==> config.mk <==
export PLATFORM = ihp-sg13g2
export DESIGN_NAME = psw_debouncer
export DESIGN_NICKNAME = d
export VERILOG_FILES = /design/src/rtl/psw_pkg.sv /design/src/rtl/psw_debounce_cell.sv /design/src/rtl/psw_debouncer.sv
export SDC_FILE = /design/constraint.sdc
export NUM_CORES = 1
export LEC_CHECK = 0
export BUFFER_PORTS_ARGS = -buffer_cell sg13g2_buf_4
export CAP_MARGIN = 0
export CORE_MARGIN = 25
export CORE_UTILIZATION = 53
export DETAILED_ROUTE_END_ITERATION = 10
export PLACE_DENSITY = 0.85
export SETUP_SLACK_MARGIN = 0.2
export SLEW_MARGIN = 10
export SYNTH_ARGS = -nofsm -noshare
export SYNTH_HDL_FRONTEND = slang
export SYNTH_HIERARCHICAL = 1
export SYNTH_SLANG_ARGS = --single-unit
==> constraint.sdc <==
create_clock -name clock -period 2 [get_ports clock]
set_clock_uncertainty 0.1 [all_clocks]
set_input_delay 0.4 -clock clock [delete_from_list [all_inputs] [get_ports clock]]
set_output_delay 0.4 -clock clock [all_outputs]
set_load 0.01 [all_outputs]
==> src/rtl/psw_pkg.sv <==
// Shared constants, key mapping and repeat-FSM state type for the push-button front end.
package psw_pkg;

    localparam int unsigned N_PSW = 20;
    localparam int unsigned N_HEX = 16;

    localparam int unsigned CLEAR_IDX   = 4;
    localparam int unsigned BUTTON1_IDX = 9;
    localparam int unsigned BUTTON2_IDX = 14;
    localparam int unsigned BUTTON3_IDX = 19;

    typedef enum logic [1:0] {IDLE, DELAY, REPEAT} rpt_state_t;

    // Hex key k lives at row k/4, col k%4; psw index is 5*row+col.
    function automatic logic [4:0] hex_to_psw(input logic [3:0] k);
        return 5'(k[3:2]) * 5'd5 + 5'(k[1:0]);
    endfunction

endpackage

==> src/rtl/psw_debounce_cell.sv <==
// One button: two-flop synchronizer, stable-sample debounce counter and edge pulses.
module psw_debounce_cell #(
    parameter int unsigned DB_CYCLES = 16
) (
    input  logic clock,
    input  logic reset,
    input  logic raw,
    output logic level,
    output logic press,
    output logic release_o
);

    localparam int unsigned CntW = $clog2(DB_CYCLES);

    logic            s1_q, s2_q, level_q, press_q, release_q;
    logic [CntW-1:0] cnt_q;
    logic            toggle;

    assign toggle = (s2_q != level_q) && (cnt_q == CntW'(DB_CYCLES - 1));

    always_ff @(posedge clock) begin
        if (reset) begin
            s1_q      <= 1'b0;
            s2_q      <= 1'b0;
            level_q   <= 1'b0;
            cnt_q     <= '0;
            press_q   <= 1'b0;
            release_q <= 1'b0;
        end else begin
            s1_q <= raw;
            s2_q <= s1_q;
            // Any sample matching the current level restarts the count.
            if ((s2_q == level_q) || toggle) begin
                cnt_q <= '0;
            end else begin
                cnt_q <= cnt_q + CntW'(1);
            end
            if (toggle) begin
                level_q <= ~level_q;
            end
            press_q   <= toggle & ~level_q;
            release_q <= toggle & level_q;
        end
    end

    assign level     = level_q;
    assign press     = press_q;
    assign release_o = release_q;

endmodule

==> src/rtl/psw_debouncer.sv <==
// Debounced levels/pulses for all twenty buttons plus hex-key event encoder with auto-repeat.
module psw_debouncer
    import psw_pkg::*;
#(
    parameter int unsigned DB_CYCLES    = 16,
    parameter int unsigned REPEAT_DELAY = 4096,
    parameter int unsigned REPEAT_RATE  = 1024
) (
    input  logic             clock,
    input  logic             reset,
    input  logic [N_PSW-1:0] psw,
    input  logic             repeat_en,
    output logic [N_PSW-1:0] level,
    output logic [N_PSW-1:0] press,
    output logic [N_PSW-1:0] release_o,
    output logic             key_in,
    output logic [3:0]       key_val,
    output logic             multi
);

    localparam int unsigned RptMax = (REPEAT_DELAY > REPEAT_RATE) ? REPEAT_DELAY : REPEAT_RATE;
    localparam int unsigned RptW   = $clog2(RptMax);

    for (genvar i = 0; i < N_PSW; i++) begin : g_cell
        psw_debounce_cell #(
            .DB_CYCLES(DB_CYCLES)
        ) u_cell (
            .clock    (clock),
            .reset    (reset),
            .raw      (psw[i]),
            .level    (level[i]),
            .press    (press[i]),
            .release_o(release_o[i])
        );
    end

    logic [N_HEX-1:0] hex_level, hex_press;

    for (genvar k = 0; k < N_HEX; k++) begin : g_hex
        assign hex_level[k] = level[hex_to_psw(4'(k))];
        assign hex_press[k] = press[hex_to_psw(4'(k))];
    end

    logic       press_any;
    logic [3:0] press_key;
    logic [4:0] hex_count;

    always_comb begin
        press_any = |hex_press;
        press_key = '0;
        for (int i = N_HEX - 1; i >= 0; i--) begin
            if (hex_press[i]) press_key = 4'(i);
        end
        hex_count = '0;
        for (int i = 0; i < N_HEX; i++) begin
            hex_count = hex_count + 5'(hex_level[i]);
        end
    end

    rpt_state_t      state_q, state_d;
    logic [RptW-1:0] rpt_cnt_q, rpt_cnt_d;
    logic [3:0]      latch_q, latch_d;
    logic            key_in_q, key_in_d;
    logic [3:0]      key_val_q, key_val_d;
    logic            multi_q;
    logic            rpt_fire, single, many;

    assign single = repeat_en && (hex_count == 5'd1);
    assign many   = hex_count > 5'd1;

    always_comb begin
        state_d   = state_q;
        rpt_cnt_d = rpt_cnt_q;
        latch_d   = latch_q;
        rpt_fire  = 1'b0;
        case (state_q)
            IDLE: begin
                if (press_any && single) begin
                    state_d   = DELAY;
                    rpt_cnt_d = RptW'(REPEAT_DELAY - 1);
                    latch_d   = press_key;
                end
            end
            DELAY, REPEAT: begin
                // A fresh press takes priority over both abort and a due repeat.
                if (press_any) begin
                    if (single) begin
                        state_d   = DELAY;
                        rpt_cnt_d = RptW'(REPEAT_DELAY - 1);
                        latch_d   = press_key;
                    end else begin
                        state_d = IDLE;
                    end
                end else if (!hex_level[latch_q] || many || !repeat_en) begin
                    state_d = IDLE;
                end else if (rpt_cnt_q == '0) begin
                    rpt_fire  = 1'b1;
                    state_d   = REPEAT;
                    rpt_cnt_d = RptW'(REPEAT_RATE - 1);
                end else begin
                    rpt_cnt_d = rpt_cnt_q - RptW'(1);
                end
            end
            default: state_d = IDLE;
        endcase

        key_in_d  = press_any | rpt_fire;
        key_val_d = key_val_q;
        if (press_any) begin
            key_val_d = press_key;
        end else if (rpt_fire) begin
            key_val_d = latch_q;
        end
    end

    always_ff @(posedge clock) begin
        if (reset) begin
            state_q   <= IDLE;
            rpt_cnt_q <= '0;
            latch_q   <= '0;
            key_in_q  <= 1'b0;
            key_val_q <= '0;
            multi_q   <= 1'b0;
        end else begin
            state_q   <= state_d;
            rpt_cnt_q <= rpt_cnt_d;
            latch_q   <= latch_d;
            key_in_q  <= key_in_d;
            key_val_q <= key_val_d;
            multi_q   <= many;
        end
    end

    assign key_in  = key_in_q;
    assign key_val = key_val_q;
    assign multi   = multi_q;

endmodule
# Yosys cells after proc, flatten, opt, wreduce, memory -nomap -nowiden
# Index checks and enable logic that the tools add are counted.
# word_totals
register_bits,204
latchBits,0
mem_bits_rw,0
romBits,0
out_inout_bits,66
word_cells,409
n_memories,0
# classes
add_sub_neg,36
n_mul,0
div_mod_pow,0
magnitude_cmp,2
n_eq_ne,69
n_shift,0
muxes,40
bitwise,61
reduce_logical,75
# op_table
cell,count
$mux W4,21
$add A4 B1 Y4 const B,20
$eq A4 B4 Y1 const B,20
$mux W12,5
$add A5 B1 Y5,11
$reduce_or A2 Y1,21
$and A1 B1 Y1,40
$pmux W12 S2,1
$logic_and A1 B1 Y1,22
$logic_or A1 B1 Y1,22
$eq A1 B1 Y1,20
$ne A1 B1 Y1,20
$not A1 Y1,20
$reduce_or A16 Y1,1
$logic_not A12 Y1,1
$sub A12 B1 Y12 const B,1
$mux W2,4
$pmux W4 S2,1
$reduce_and A4 Y1,2
$mux W1,6
$ne A2 B2 Y1 const B,3
$ne A3 B3 Y1 const B,2
$add A4 B1 Y5,1
$eq A5 B1 Y1 const B,1
15 further kinds,17

# Depth between registers and ports, before layout
# Gate-level depths: netlist of the first run.
# logic_depth
ltp_word,23
mapped_depth,11
ltp_nobuf,9

# Cells and area by module
# Netlist of the first run, hierarchy kept.
# modules_own_cells
mod,n_inst,cells_each,area_per_inst_um2,seq_area_each_um2
psw_debounce_cell,20,31,653.2,440.9
psw_debouncer,1,286,3864.5,1175.7

# Least setup slack after synthesis of the first run
# No wires, ideal clock.
# synth_path
kind,register to register
from,register g_cell[1].u_cell.level_q
to,"register key_val_q[3], in the netlist key_val[3]"
t_arrival_ns,1.723
t_required_ns,1.784
slack_ns,0.061
stages_incl_launch_ff,12
path_buffers,2
synth_period_minus_slack_ns,1.939
path_cell_list,dfrbpq_1 > xor2_1 > xnor2_1 > and3_2 > or3_2 > buf_4 > nand2_1 > a221oi_1 > o21ai_1 > buf_4 > mux2_1 > and2_1
# synth_between
elab_chain_len,22
# synth_rtl
item,line_no,text
start: declaration,psw_debounce_cell.sv:15,"logic s1_q, s2_q, level_q, press_q, release_q;"
start signal: assignment,psw_debounce_cell.sv:39,level_q <= ~level_q;
$add A1 B1 Y2,psw_debouncer.sv:56,hex_count = hex_count + 5'(hex_level[i]);
$add A2 B1 Y3,psw_debouncer.sv:56,
$add A3 B1 Y4,psw_debouncer.sv:56,
$add A4 B1 Y5,psw_debouncer.sv:56,
$add A5 B1 Y5 (11 in series),psw_debouncer.sv:56,
$gt A5 B1 Y1,psw_debouncer.sv:69,assign many = hex_count > 5'd1;
$logic_or A1 B1 Y1 * (2 in series),psw_debouncer.sv:94,end else if (!hex_level[latch_q] || many || !repeat_en) begin
$mux W1 *,psw_debouncer.sv:94,
$mux W1 *,psw_debouncer.sv:86,if (press_any) begin
$mux W1 *,psw_debouncer.sv:76,case (state_q)
$reduce_bool A2 Y1 (no source line) *,n/a,
end signal: assignment,psw_debouncer.sv:129,key_val_q <= key_val_d;
end: declaration,psw_debouncer.sv:64,"logic [3:0] key_val_q, key_val_d;"
# Every way passes the cells marked *; elsewhere a longest branch is shown, timed or not. The select of a mux whose other input is x is not followed.
# A chain may end at the register's enable or synchronous reset.

# Worst setup path after layout of the first run
# layout_path
from,register latch_q[2]
to,register rpt_cnt_q[3]
# layout_between
elab_chain_len,7
# layout_rtl
item,line_no,text
start: declaration,psw_debouncer.sv:62,"logic [3:0] latch_q, latch_d;"
start signal: assignment,psw_debouncer.sv:127,latch_q <= latch_d;
$bmux W1 S4,psw_debouncer.sv:94,
$mux W1 (not written as such),psw_debouncer.sv:94,
$logic_not A1 Y1,psw_debouncer.sv:94,
$logic_or A1 B1 Y1 (2 in series),psw_debouncer.sv:94,
$ne A3 B3 Y1 (no source line),n/a,
$reduce_and A4 Y1 (no source line),n/a,
end signal: assignment,psw_debouncer.sv:126,rpt_cnt_q <= rpt_cnt_d;
end: declaration,psw_debouncer.sv:61,"logic [RptW-1:0] rpt_cnt_q, rpt_cnt_d;"
# No other way between the ends. The select of a mux whose other input is x is not followed.

==> metrics.md, run 1 <==
| Metric | Value |
|---|---|
| Max Root-Sink Buffers | 3 |
| Pwr/cell area | 418.3 mW/mm2 |
| WP data arrival | 1.99 ns |
| Vias | 7077 |
| MaxCap Viol Count | 0 |
| Initial antenna violation count | 0 |
| Drt via density | 5.448 |
| Final Critical Period | 1.937 ns |
| Final setup viols | 0 |
| Synth Register Bits | 204 |
| Number of buffers created by CTS | 31 |
| Row cnt | 46 |
| Dominant cell type by area after synthesis | dfrbpq_1 |
| Die W | 228.7 um |
| Synth Warn # | 23 |
| Main synth FF type | dfrbpq_1 |
| Post-Syn Area | 0.01693 mm2 |
| Overflow after GRT | 0 |
| CTS root buf | buf_8 |
| Die area | 0.05231 mm2 |
| First-pass GRT wire length | 44690 um |
| Vias in the first global route | 6913 |
| FMAX | 516.2 MHz |
| CP startpoint kind | register |
| CORE AREA | 0.03096 mm2 |
| Final max-slew violation count | 0 |
| Critical-path cell list | buf_1 > mux4_1 > mux4_1 > nand4_1 > buf_2 > buf_8 > inv_2 > a221oi_1 > buf_2 > or2_2 > buf_2 > nor3_2 > nor4_1 |
| CP max stage delay | 0.23 ns |
| Final ANT Viol Nets | 0 |
| Worst Path Required | 2.05 ns |
| Fin area | 0.02180 mm2 |
| Later-pin clock latency in the skew report | 0.30 ns |
| Worst Hold Class | register to register |
| Area Overhead vs Synth | 28.79% |
| CP max-delay cell | dfrbpq_2 |
| Slew headroom | 88.93% |
| First DRT Iteration DRCs | 397 |
| Effective utilization at floorplan | 54.67% |
| Cell mode on critical path | buf_2 |
| Syn Area/Cell | 18.68 um2 |
| Ranking of synthesized cells by area | dfrbpq_1 (59%), xor2_1 (5.5%), nor2_1 (5.0%) |
| Port bufs | 88 |
| Yosys cell types | 36 |
| Slew at the pin with the worst max-slew slack | 0.2775 ns |
| Critical path class | register to register |
| WL Metal2 | 16560 um |
| Max-fanout violation count | 0 |
| Global placement routability congestion | 0.5048 |
| Total I/O pin count | 89 |
| RSZ-0062 raised after global routing | yes |
| # nets final | 1321 |
| DR pass1 iterations | 5 |
| Status | complete, no violations |
| Commonest cells after routing, fill and taps aside | tiehi (204), dfrbpq_1 (184), nor2_1 (112), buf_4 (89), buf_1 (75) |
| CTS sink count | 204 |
| FF-to-FF setup slack | 0.06 ns |
| Hold buffers post-CTS | 0 |
| Die height | 228.7 um |
| Tap Cells | 0 |
| Wire length on Metal3 | 11420 um |
| CTS clk-pin slew, worst paths | 0.03 ns |
| Commonest non-fill, non-tap cell in the layout | tiehi |
| Residual DRC | 0 |
| Lkg Pwr | 0.7251 uW |
| Max rail drop VDD | 5.241 mV |
| HPWL Detailed | 21410 um |
| Total Routed Length | 29030 um |
| Largest net degree at the start of global routing | 9 |
| Yosys top cell area share | 59.04% |
| Fill cells | 1357 |
| Metal4 wire len | 1050 um |
| GRT Total Usage | 7.181% |
| Sequential area share after synthesis | 59.04% |
| Util after Layout | 70.41% |
| Layout cell share with drive strength beyond 1 | 16.71% |
| Endpoints failing hold | 0 |
| Worst setup EP type | register |
| Syn Inst Count | 906 |
| Placed cell areas | 0.01989 mm2 |
| Diodes inserted | 0 |
| Crit-path max FO | 5 |
| CTS tree | done |
| Setup TNS | 0 ns |
| CTS H-tree lvls | 2 |
| Routed len/inst | 22.35 um |
| WHS | 0.1479 ns |
| Final Cycle Share | 96.86% |
flip-flops by register name, summed over array words and instances (netlist names):
signal / flops
g_cell.u_cell/cnt_q: 80
g_cell.u_cell/level: 20
g_cell.u_cell/press: 20
g_cell.u_cell/release_o: 20
g_cell.u_cell/s1_q: 20
g_cell.u_cell/s2_q: 20
key_in: 1
key_val: 4
latch_q: 4
multi: 1
rpt_cnt_q: 12
state_q: 2
cell type report:
cell class                      instances  area, um2  area share (%)
Tie cell                              204       1481           6.791
Clock inverter                          1      10.89         0.04993
Multi-Input combinational cell        612       6461           29.64
Sequential cell                       204      10030           46.01
Timing Repair Buffer                  186       2108           9.670
Inverter                               59      323.0           1.481
Clock buffer                           33       1388           6.367
timing repair:
action | 4_1_cts | 5_1_grt
pin swaps | 16 | 22
gates resized for setup | 17 | 29
setup endpoints to repair | 22 | 24
setup buffers | 25 | 12
cell usage after synthesis (5+ instances only):
master    number
a21oi_1       19
a21oi_2       22
a221oi_1       5
and2_1         9
dfrbpq_1     204
inv_1         59
mux4_1         5
nand2_1       63
nand2b_1      23
nand3_1       31
nand4_1       24
nor2_1       116
nor2b_1       48
nor3_1        23
nor4_1        51
o21ai_1       21
or2_1         27
or4_1          5
tiehi         21
xnor2_1       29
xor2_1        64
metrics by stage:
stage,instances,power [uW],setup slack [ns]
global route,1299,9327,-0.02210
CTS,1287,9154,0.1864
floorplan,1089,5729,0.1635
global placement,1228,5795,0.1107
finish,1299,9119,0.06278
detailed placement,1228,5799,0.05357
layer usage:
layer | GRT usage, % | vias to the layer above | part of all wire [%]
Metal2 | 18.96 | 3120 | 57
Metal1 | - | 3791 | -
Metal5 | 0 | - | 0.0034
Metal4 | 0.07589 | 2 | 3.6
Metal3 | 10.60 | 164 | 39
cells by family after synthesis:
group | synth area share (%)
simple gates | 23.23
xor+xnor | 7.974
mux | 1.233
buf+inv | 2.690
flops | 59.04
other cells | 0.9003
compound gates | 4.940
power by group:
group          internal (uW)  switching (uW)  total, uW
registers               5580            20.3       5600
logic                   63.6            98.6        162
clock network           2210            1150       3360
total                   7850            1270       9120
path summary, 6_finish.rpt:
path	startpoint	endpoint	depth (start not counted)
hold / removal	g_cell[2].u_cell/s1_q	g_cell[2].u_cell/s2_q	1
setup reg to reg	latch_q[2]	rpt_cnt_q[3]	13
setup / recovery	latch_q[2]	rpt_cnt_q[3]	13
hold reg to reg	g_cell[2].u_cell/s1_q	g_cell[2].u_cell/s2_q	1
critical path, delay by kind of cell (launching register included):
family,cells,cell delay (ns)
mux,2,0.35
simple gates,4,0.38
flops,1,0.23
buf+inv,6,0.56
compound gates,1,0.18
(Power assumes the default switching activity.)
==> run 2: changes to the inputs <==
- CTS_BUF_LIST: unset -> sg13g2_buf_16
==> run 2 against run 1 <==
Sequential share of layout area decreased by 0.074 points. Sequential cell count unchanged. Power increased by 2.4%. Critical path depth decreased by 2. Clock-buffer cell count unchanged. Die area unchanged. Core utilization increased by 0.076 points. Global-route usage about the same. Worst hold slack improved by 0.0041 ns. Wire length decreased by 2.4%. Combinational power about the same. Cell count about the same. Critical path type unchanged.
==> metrics.md, run 2 (synthesis results as in run 1) <==
| Metric | Value |
|---|---|
| Initial antenna violation count | 0 |
| Max rail drop VDD | 9.242 mV |
| Effective utilization at floorplan | 54.67% |
| CTS clk-pin slew, worst paths | 0.02 ns |
| Hold buffers post-CTS | 0 |
| Pwr/cell area | 427.7 mW/mm2 |
| Global placement routability congestion | 0.5048 |
| WL Metal2 | 15930 um |
| CTS root buf | buf_16 |
| Area Overhead vs Synth | 28.93% |
| Final worst slack | 0.08979 ns |
| CP startpoint kind | register |
| Final setup viols | 0 |
| Biggest register | g_cell.u_cell/cnt_q |
| CTS sink count | 204 |
| First-pass GRT wire length | 44470 um |
| Total I/O pin count | 89 |
| DR pass1 iterations | 5 |
| Vias in the first global route | 6883 |
| Largest net degree at the start of global routing | 9 |
| CTS H-tree lvls | 2 |
| Commonest non-fill, non-tap cell in the layout | tiehi |
| WHS | 0.1520 ns |
| Final Cycle Share | 95.51% |
| Slew headroom | 89.01% |
| Later-pin clock latency in the skew report | 0.25 ns |
| Grt peak-use layer | Metal2 |
| WP data arrival | 1.91 ns |
| Power Total | 9335 uW |
| Lkg Pwr | 0.7222 uW |
| Residual DRC | 0 |
| Worst setup EP type | register |
| Metal3 usage | 10.38% |
| First DRT Iteration DRCs | 383 |
| Worst Hold Class | register to register |
| HPWL Detailed | 21410 um |
| Overflow after GRT | 0 |
| Die W | 228.7 um |
| RSZ-0062 raised after global routing | yes |
| Routed len/inst | 21.83 um |
| Slew at the pin with the worst max-slew slack | 0.2754 ns |
| FMAX | 523.5 MHz |
| Diodes inserted | 0 |
| Place WS | 0.05357 ns |
| # nets final | 1320 |
| Metal4 wire len | 1135 um |
| Total Routed Length | 28330 um |
| CTS tree | done |
| Wire length on Metal3 | 11250 um |
| Max Root-Sink Buffers | 3 |
| Layout cell share with drive strength beyond 1 | 15.64% |
| Die height | 228.7 um |
| Endpoints failing hold | 0 |
| Setup TNS | 0 ns |
| Status | complete, no violations |
| Final max-slew violation count | 0 |
| CORE AREA | 0.03096 mm2 |
| Drt via density | 5.407 |
| Commonest cells after routing, fill and taps aside | tiehi (204), dfrbpq_1 (187), nor2_1 (111), buf_4 (88), buf_1 (79) |
| Final Critical Period | 1.910 ns |
| Util after Layout | 70.49% |
| Grt Metal4 use | 0.1518% |
| Max-fanout violation count | 0 |
| Port bufs | 88 |
| Worst Path Required | 2.00 ns |
| Crit-path max FO | 7 |
| Vias | 7018 |
| Metal2 GRT Util | 18.95% |
| MaxCap Viol Count | 0 |
| FF-to-FF setup slack | 0.09 ns |
| Critical path class | register to register |
| GRT Total Usage | 7.133% |
| Max FFs per register | 80 |
| Number of buffers created by CTS | 31 |
| Final ANT Viol Nets | 0 |
| Row cnt | 46 |
| Die area | 0.05231 mm2 |
| Tap Cells | 0 |
==> run 2: changes by cell type in the layout (fill, tap and decap cells not counted), moves of 2 or more <==
cell / before / now
dfrbpq_2: 20 / 17
a21oi_1: 13 / 16
buf_8: 10 / 3
nand2_1: 60 / 63
buf_1: 75 / 79
buf_16: 28 / 33
nand2_2: 3 / 0
buf_2: 17 / 15
a21oi_2: 28 / 25
dfrbpq_1: 184 / 187
==> run 2: repair_timing <==
action | CTS | global route
resized for setup | 14 | 18
hold endpoints to repair | 0 | 0
setup buffers | 22 | 14
pin swaps | 13 | 26
endpoints found under the setup margin | 22 | 24
==> run 2: path summary, 6_finish.rpt <==
kind                          startpoint               endpoint  depth (start not counted)
hold / removal     g_cell[2].u_cell/s1_q  g_cell[2].u_cell/s2_q                          1
setup reg to reg  g_cell[8].u_cell/level           rpt_cnt_q[9]                         11
setup / recovery  g_cell[8].u_cell/level           rpt_cnt_q[9]                         11
hold reg to reg    g_cell[2].u_cell/s1_q  g_cell[2].u_cell/s2_q                          1
==> run 2: cell type report <==
type	instances	area [um2]
fill	1364	9139
timing repair buffer	185	2058
clock inverter	1	10.89
multi-input combinational	612	6434
clock buffer	33	1497
inverter	59	321.1
tie	204	1481
sequential	204	10020
==> run 2: worst max-delay path: stages (launching register included) <==
cell      delay, ns
dfrbpq_2       0.22
xor2_1         0.18
o21ai_1        0.15
and3_2         0.15
o21ai_1        0.17
nand2_1        0.09
a221oi_1       0.18
buf_2          0.14
or2_2          0.12
buf_8          0.09
nor2_2         0.04
nor4_2         0.14
==> run 2: where the power goes <==
| part | internal (uW) | switching (uW) | total, uW |
|---|---|---|---|
| Clock | 2400 | 1170 | 3570 |
| Sequential | 5580 | 20.3 | 5600 |
| Combinational | 63.6 | 98.0 | 162 |
| Total | 8050 | 1290 | 9330 |
==> run 2: metrics by stage <==
| stage | instances | cell area (um2) |
|---|---|---|
| after floorplan | 1089 | 18290 |
| after global placement | 1228 | 19890 |
| after detailed placement | 1228 | 19890 |
| after CTS | 1284 | 21640 |
| after global routing | 1298 | 21830 |
| final | 1298 | 21830 |
==> run 2: layer usage <==
metal | share of wire (%) | up-vias
Metal2 | 56 | 3022
Metal5 | 0.035 | -
Metal4 | 4.0 | 9
Metal3 | 40 | 200
Metal1 | - | 3787
==> run 3: changes to the inputs <==
- clock period: 2 -> 1.7 ns (I/O delays scaled with it)
==> run 3 against run 2 <==
Sequential share of layout area is 1.4 points lower. Critical endpoint is now rpt_cnt_q[1]. Non-clock buffer count is 79 higher. Critical path type unchanged. Sequential cell count stayed put. Power is 18% higher. Worst setup slack worse by 0.36 ns. First-iteration DRC count is 31% higher. Highest routed layer is now Metal4. Clock power is 17% higher. Combinational power is 20% higher. Fmax is 3.1% lower. Global-route usage is 0.63 points higher. The flow now finishes with violations (negative setup slack). Worst hold slack worse by 0.0056 ns. Die area stayed put.
==> metrics.md, run 3 (synthesis results as in run 1) <==
| Metric | Value |
|---|---|
| WHS Path Cells | 2 |
| DR pass1 iterations | 4 |
| FMAX | 507.2 MHz |
| FF-to-FF setup slack | -0.27 ns |
| Final Critical Period | 1.972 ns |
| Largest net degree at the start of global routing | 9 |
| Die height | 228.7 um |
| RSZ-0062 raised after global routing | yes |
| Hold Startpoint | psw[1] |
| Final worst slack | -0.2716 ns |
| Max Root-Sink Buffers | 3 |
| # nets final | 1399 |
| Worst Path Required | 1.70 ns |
| Diodes inserted | 0 |
| CTS H-tree lvls | 2 |
| Worst r2r src | g_cell[17].u_cell/level |
| Area Overhead vs Synth | 33.02% |
| Effective utilization at floorplan | 54.67% |
| Final max-slew violation count | 0 |
| Tap Cells | 0 |
| CP max stage delay | 0.21 ns |
| Status | finished, violations left |
| Number of buffers created by CTS | 31 |
| Worst setup EP type | register |
| Commonest non-fill, non-tap cell in the layout | tiehi |
| Final setup viols | 24 |
| Buf/Inv on CP | 3 |
| First DRT Iteration DRCs | 503 |
| Later-pin clock latency in the skew report | 0.25 ns |
| Slew at the pin with the worst max-slew slack | 0.3381 ns |
| MaxCap Viol Count | 0 |
| Biggest register | g_cell.u_cell/cnt_q |
| Vias | 7362 |
| Total Routed Length | 30470 um |
| HPWL Detailed | 22860 um |
| Routed len/inst | 22.13 um |
| Max-fanout violation count | 0 |
| Vias in the first global route | 7325 |
| CP max-delay cell | dfrbpq_2 |
| GRT Total Usage | 7.759% |
| CORE AREA | 0.03096 mm2 |
| Die W | 228.7 um |
| Port bufs | 88 |
| Critical path class | register to register |
| Die area | 0.05231 mm2 |
| Lkg Pwr | 0.6980 uW |
| Initial antenna violation count | 0 |
| Worst Hold Class | primary input to register |
| Commonest cells after routing, fill and taps aside | tiehi (204), dfrbpq_1 (186), buf_1 (152), nor2_1 (111), buf_4 (89) |
| Reg2reg end | rpt_cnt_q[1] |
| Drt via density | 5.346 |
| Layout cell share with drive strength beyond 1 | 16.19% |
| Final ANT Viol Nets | 0 |
| Final Cycle Share | 116.0% |
| Critical-path cell list | nor2b_1 > o21ai_1 > buf_2 > a21oi_2 > o21ai_1 > buf_2 > a21oi_2 > buf_1 > and3_1 > o21ai_1 > nand3_1 > a221oi_1 |
| Reg2Reg Depth | 12 |
| Row cnt | 46 |
| Endpoints failing hold | 0 |
| Hold buffers post-CTS | 0 |
| Overflow after GRT | 0 |
| Hold endpoint | g_cell[1].u_cell/s1_q |
| Util after Layout | 72.72% |
| CTS root buf | buf_16 |
| Pwr/cell area | 487.5 mW/mm2 |
| CP startpoint kind | register |
| Max FFs per register | 80 |
| First-pass GRT wire length | 48280 um |
| Crit-path max FO | 7 |
| Worst path top cell family by delay | compound AO/OA/AOI/OAI gates |
| Total I/O pin count | 89 |
| Global placement routability congestion | 0.5003 |
| Cell mode on critical path | o21ai_1 |
| Residual DRC | 0 |
| CTS clk-pin slew, worst paths | 0.03 ns |
| WHS | 0.1464 ns |
| CTS sink count | 204 |
| WP data arrival | 1.97 ns |
| CTS tree | done |
| Max rail drop VDD | 21.19 mV |
| Slew headroom | 86.51% |
| Failing checks | negative setup slack |
| Place WS | -0.2130 ns |
-- run 3: cell count changes in the layout (fill, tap and decap cells not counted), moves of 3 or more --
cell and delta:
a21oi_1 -3, a21oi_2 +3, buf_1 +73, buf_2 +4, nand2_1 -3, nand2_2 +3, nor3_1 -3, nor3_2 +3
nor4_1 -3, nor4_2 +3
-- run 3: through the flow --
stage / power, uW / instances / area, um2 / setup TNS [ns]
after detailed placement: 6825 / 1299 / 20440 / -3.026
after global routing: 11230 / 1377 / 22520 / -8.512
after floorplan: 6739 / 1089 / 18320 / -1.245
final: 10980 / 1377 / 22520 / -5.039
after global placement: 6818 / 1299 / 20440 / -1.831
after CTS: 11030 / 1366 / 22340 / -2.292
-- run 3: layout make-up --
type                            instances  area [um2]
Sequential cell                       204       10030
Timing Repair Buffer                  264        2662
Clock inverter                          1       10.89
Inverter                               59       321.1
Clock buffer                           33        1497
Tie cell                              204        1481
Fill cell                            1257        8446
Multi-Input combinational cell        612        6521
-- run 3: repair_timing --
item / CTS / global route
pin swaps: 32 / 10
setup buffers: 33 / 11
endpoints found under the setup margin: 24 / 24
endpoints found under the hold margin: 0 / 0
gates resized for setup: 32 / 14
-- run 3: routing by layer --
layer	routed length, um	global-route usage, %	up-vias
Metal2	17630	21.24	3180
Metal4	1500	0.4469	0
Metal1	-	-	3951
Metal3	11350	10.58	231
Metal5	0	0	-
-- run 3: how the worst max path moves through the flow --
stage / slack, ns / from / endpoint / cells after the start
final: -0.27 / g_cell[17].u_cell/level / rpt_cnt_q[1] / 12
after global routing: -0.41 / g_cell[17].u_cell/level / rpt_cnt_q[9] / 15
after CTS: -0.16 / g_cell[3].u_cell/press / rpt_cnt_q[6] / 11
after detailed placement: -0.21 / latch_q[2] / rpt_cnt_q[7] / 11
after global placement: -0.16 / latch_q[2] / key_val[1] / 11
after floorplan: -0.14 / g_cell[12].u_cell/press / key_val[3] / 11
-- run 3: power breakdown --
group	total (uW)	switching, uW	internal [uW]
clock network	4190	1360	2830
registers	6590	24.0	6570
logic	195	119	76.0
-- run 3: worst reg2reg max path: cells and delay by family, from the launching register on --
family	cells	stage delay, ns
compound gates	6	0.85
buf+inv	3	0.36
flops	1	0.21
simple gates	3	0.30
